$ cat src/rtl/bus_mgr_resp.sv
// MGR-end responder for the as/rw/ds/da strobe bus.
// Serves reads from a locally written array after a fixed wait count.
module bus_mgr_resp #(
  parameter int AW          = 8,
  parameter int DW          = 8,
  parameter int WAIT_CYCLES = 2
) (
  input  logic          clk,
  input  logic          rst,
  input  logic          as,
  input  logic          rw,
  input  logic          ds,
  input  logic [AW-1:0] addr,
  output logic          da,
  output logic [DW-1:0] data,
  input  logic          lcl_we,
  input  logic [AW-1:0] lcl_addr,
  input  logic [DW-1:0] lcl_wdata,
  output logic [15:0]   rd_cnt,
  output logic [7:0]    err_cnt
);

  typedef enum logic [2:0] {
    S_IDLE,
    S_ADDR,
    S_WAIT,
    S_ACK,
    S_DONE
  } state_t;

  state_t        state;
  logic [AW-1:0] lat_addr;
  logic          lat_rw;
  logic [3:0]    cnt;

  logic [DW-1:0] mem [2**AW];

  // Array has no reset; contents survive a bus reset.
  always_ff @(posedge clk) begin
    if (lcl_we)
      mem[lcl_addr] <= lcl_wdata;
  end

  always_ff @(posedge clk or negedge rst) begin
    if (!rst) begin
      state    <= S_IDLE;
      lat_addr <= '0;
      lat_rw   <= 1'b0;
      cnt      <= '0;
      da       <= 1'b0;
      data     <= '0;
      rd_cnt   <= '0;
      err_cnt  <= '0;
    end else begin
      unique case (state)
        S_IDLE: begin
          if (as) begin
            lat_addr <= addr;
            lat_rw   <= rw;
            state    <= S_ADDR;
          end
        end
        S_ADDR: begin
          if (!as) begin
            state <= S_IDLE;
          end else if (ds) begin
            cnt   <= 4'(WAIT_CYCLES);
            state <= S_WAIT;
          end
        end
        S_WAIT: begin
          if (!ds || !as) begin
            state <= as ? S_DONE : S_IDLE;
            if (err_cnt != 8'hff)
              err_cnt <= err_cnt + 8'd1;
          end else if (cnt == 4'd0) begin
            da    <= 1'b1;
            data  <= lat_rw ? mem[lat_addr] : '0;
            state <= S_ACK;
          end else begin
            cnt <= cnt - 4'd1;
          end
        end
        S_ACK: begin
          // as may drop early here; only ds closes the cycle.
          if (!ds) begin
            da    <= 1'b0;
            data  <= '0;
            state <= S_DONE;
            if (lat_rw)
              rd_cnt <= rd_cnt + 16'd1;
            else if (err_cnt != 8'hff)
              err_cnt <= err_cnt + 8'd1;
          end
        end
        S_DONE: begin
          if (!as)
            state <= S_IDLE;
        end
        default: state <= S_IDLE;
      endcase
    end
  end

endmodule

$ cat config.mk
export PLATFORM = asap7
export DESIGN_NAME = bus_mgr_resp
export DESIGN_NICKNAME = d
export VERILOG_FILES = /design/src/rtl/bus_mgr_resp.sv
export SDC_FILE = /design/constraint.sdc
export NUM_CORES = 2
export LEC_CHECK = 0
export ABC_AREA = 1
export BUFFER_PORTS_ARGS = -buffer_cell BUFx2_ASAP7_75t_R
export CAP_MARGIN = 5
export CORE_MARGIN = 1.2
export CORE_UTILIZATION = 31
export CORNER = BC
export CTS_CLUSTER_SIZE = 14
export DETAILED_ROUTE_END_ITERATION = 10
export GPL_TIMING_DRIVEN = 0
export PLACE_DENSITY_LB_ADDON = 0.12
export REMOVE_ABC_BUFFERS = 1
export SETUP_SLACK_MARGIN = 50.0
export SLEW_MARGIN = 20
export SYNTH_ARGS = -nofsm -noshare
export SYNTH_HDL_FRONTEND = slang
export SYNTH_SLANG_ARGS = --single-unit
$ cat constraint.sdc
# times in ps, capacitances in fF
create_clock -name clk -period 220 [get_ports clk]
set_input_delay 0 -clock clk [delete_from_list [all_inputs] [get_ports clk]]
set_output_delay 0 -clock clk [all_outputs]
set_load 3 [all_outputs]
==> results.ini <==
[status]
status = finished with violations
violations = negative setup slack

[worst_setup_path]
end_kind = flop
required_ps = 303
cp_max_fo = 43
crit_arrival_ps = 512
crit_type = flop to flop
critPathLaunchType = flop

[detailed_routing]
wl_per_cell_um = 3.66
drt_iter0_markers = 1606
drc = 0
wl_um = 50100
vias = 113000
first_pass_iters = 6
drtAntennaViolNets = 0
viasPerCell = 8.22

[timing]
setup_ws_ps = -209
finalHoldViolations = 0
setup_viol = 25
tightest_slew_ps = 235
final.setup.tns_ps = -1772
rsz0062_at_grt = yes
fin_hold_ws_ps = 9.41
drv_slew = 0
finClkSkew_ps = 9.78
fin_crit_sh = 1.95
fmax_mhz = 2330
max-slew-margin-rel = 0.264
fin_crit_ps = 429

[floorplan]
start_util = 0.312
rows = 259
dieArea_mm2 = 0.00528
core_area_mm2 = 0.00491
dieHeight_um = 72.7
num_io_pins = 63
die_w_um = 72.7

[grt]
grt_pass1_vias = 94400
grt_remaining_overflow = 0
grt_start_max_net_pins = 53
grt_pass1_wl_um = 66100
track_usage = 0.105

[layout]
instances_no_fill = 13700
area_growth_syn_to_layout_pct = 16.1
fin_util = 0.362
fillers = 22600
layout.nets = 12900
diodes = 0
stdcell_area_mm2 = 0.00178
drive_gt1_frac = 0.276

[logic_synthesis]
yosysWarnings = 1
dominantRegCellSynth = DFFHQNx1
syn_inst = 12300
synth_top_area_frac = 0.390
synthDistinctLibCells = 36
yosysTopAreaCell = DFFHQNx1
async_flop_share = 0.0234
synth_seq_area_share = 0.402
synth-seq-cells = 2097
syn-cell-area_mm2 = 0.00153
syn_area_per_cell_um2 = 0.124
synth.top_cells.by_area = DFFHQNx1 39%, NAND2x1 11%, OA21x2 11%, AO21x1 8.8%, NOR2x1 8.6%

[power]
clockPowerShare = 0.257
power_frac_seq = 0.259
p_switching_mw = 22.9
max-vdd-ir-drop_mv = 15.5
sw_frac_of_total = 0.365
p_leak_nw = 1210
internal_power_mw = 39.9
comb_power_share = 0.485
power.total_mw = 62.8
powerDensity_mw_per_mm2 = 35300

[placed_design]
gp_congestion = 0.543
io_buffer_count = 62
pre_cts_ws_ps = -320
hpwl_um = 28300
dpl.cell_count = 12500
detailed_place.area_mm2 = 0.00155

[clock_tree]
clk_pin_slew_worst_paths_ps = 11
clk_latency_ps = 104
clockBufferDepth = 4
cts_inserted_buffers = 171
cts_tree = built
htree_levels = 4
root_buffer = BUFx16f
cts.sinks = 2097

[worst_hold_path]
min_path_type = input port to flop

[flow_run]
drv_cap = 0

-- registers in the layout (all words and copies together), names as in the netlist --
name and flops:
cnt 4, lat_rw 1, err_cnt 8, lat_addr 8, da 1, mem 2048
rd_cnt 16, data 8, state 3
-- cell usage after synthesis (52+ instances only) --
library cell	instances
AND2x2	54
AND3x1	52
AO21x1	1534
AOI21x1	685
BUFx2	547
BUFx3	304
DFFHQNx1	2048
INVx1	1088
NAND2x1	1886
NOR2x1	1500
OA21x2	1610
OAI21x1	690
-- power groups by stage --
stage / Combinational [mW] / Clock, mW / Sequential [mW]
after CTS: 29.7 / 16.2 / 16.3
after global placement: 10.7 / 0 / 17.0
after global routing: 31.5 / 16.7 / 16.3
after floorplan: 10.7 / 0 / 17.1
after detailed placement: 26.0 / 0 / 16.8
final: 30.4 / 16.1 / 16.3
-- routing by layer --
layer | vias to the layer above | wire (um) | GRT usage
M1 | 40700 | - | -
M2 | 66100 | 21500 | 0.266
M3 | 5463 | 23900 | 0.211
M4 | 476 | 3880 | 0.0196
M5 | 0 | 842 | 0.0129
M6 | 0 | 0 | 0
M7 | - | 0 | 0
-- layout make-up --
type,count,area [um^2],area share
Clock buffer,184,75.4,0.0424
Clock inverter,4,1.05,0.000591
Inverter,1097,51.9,0.0292
Multi-Input combinational cell,8132,797,0.448
Sequential cell,2097,616,0.347
Tap cell,779,22.7,0.0128
Tie cell,49,2.14,0.00121
Timing Repair Buffer,1358,211,0.118
Timing Repair inverter,6,0.904,0.000509
-- cells in the final DEF (no fill, tap or decap), drive strengths merged, types with 49 or more instances in the layout --
cell,netlist,layout
DFFHQN,2048,2048
NAND2,1894,1895
OA21,1610,1610
BUF,988,1542
AO21,1534,1534
NOR2,1500,1500
INV,1097,1098
OAI21,690,690
AOI21,685,685
AND2,54,54
AND3,53,53
DFFASRHQN,49,49
TIEHI,1,49
-- worst max-delay path: stages, from the launching register on --
cell         delay [ps]
DFFASRHQNx1          50
BUFx10               22
BUFx12f              13
BUFx12f              14
BUFx12f              13
BUFx16f              16
CKINVDCx20            7
BUFx6f               15
BUFx16f              18
AO21x1               45
OAI21x1              11
AOI21x1               8
NAND2x1              11
NAND2x1              12
AOI21x1              13
OAI21x1              11
NAND2x1              16
NOR2x1               13
OAI21x1              11
-- repair_timing --
item | CTS | global route
cloned | 83 | 52
setup endpoints to repair | 427 | 1946
pin swaps | 140 | 172
gates resized for setup | 322 | 562
setup buffers | 243 | 346
endpoints found under the hold margin | 1462 | 46
hold buffers | 250 | 8
-- final timing paths --
kind | startpoint | to | slack (ps) | cells after the start
setup reg to reg | lat_addr[1] | data[3] | -209 | 18
min in group asynchronous | rst | cnt[0] | 37 | 10
hold reg to reg | cnt[3] | cnt[3] | 40 | 1
hold / removal | lcl_wdata[4] | mem[74][4] | 9 | 9
max in group asynchronous | rst | data[4] | 121 | 10
setup / recovery | lat_addr[1] | data[3] | -209 | 18
-- cells by family after synthesis --
| kind of cell | share of synthesized area |
|---|---|
| flip-flops | 0.402 |
| buffers and inverters | 0.0869 |
| XOR/XNOR | 0.00199 |
| other | 0.0000286 |
| AND/OR/NAND/NOR | 0.204 |
| AO/OA/AOI/OAI | 0.305 |
Power figures use the tool's default switching activity.
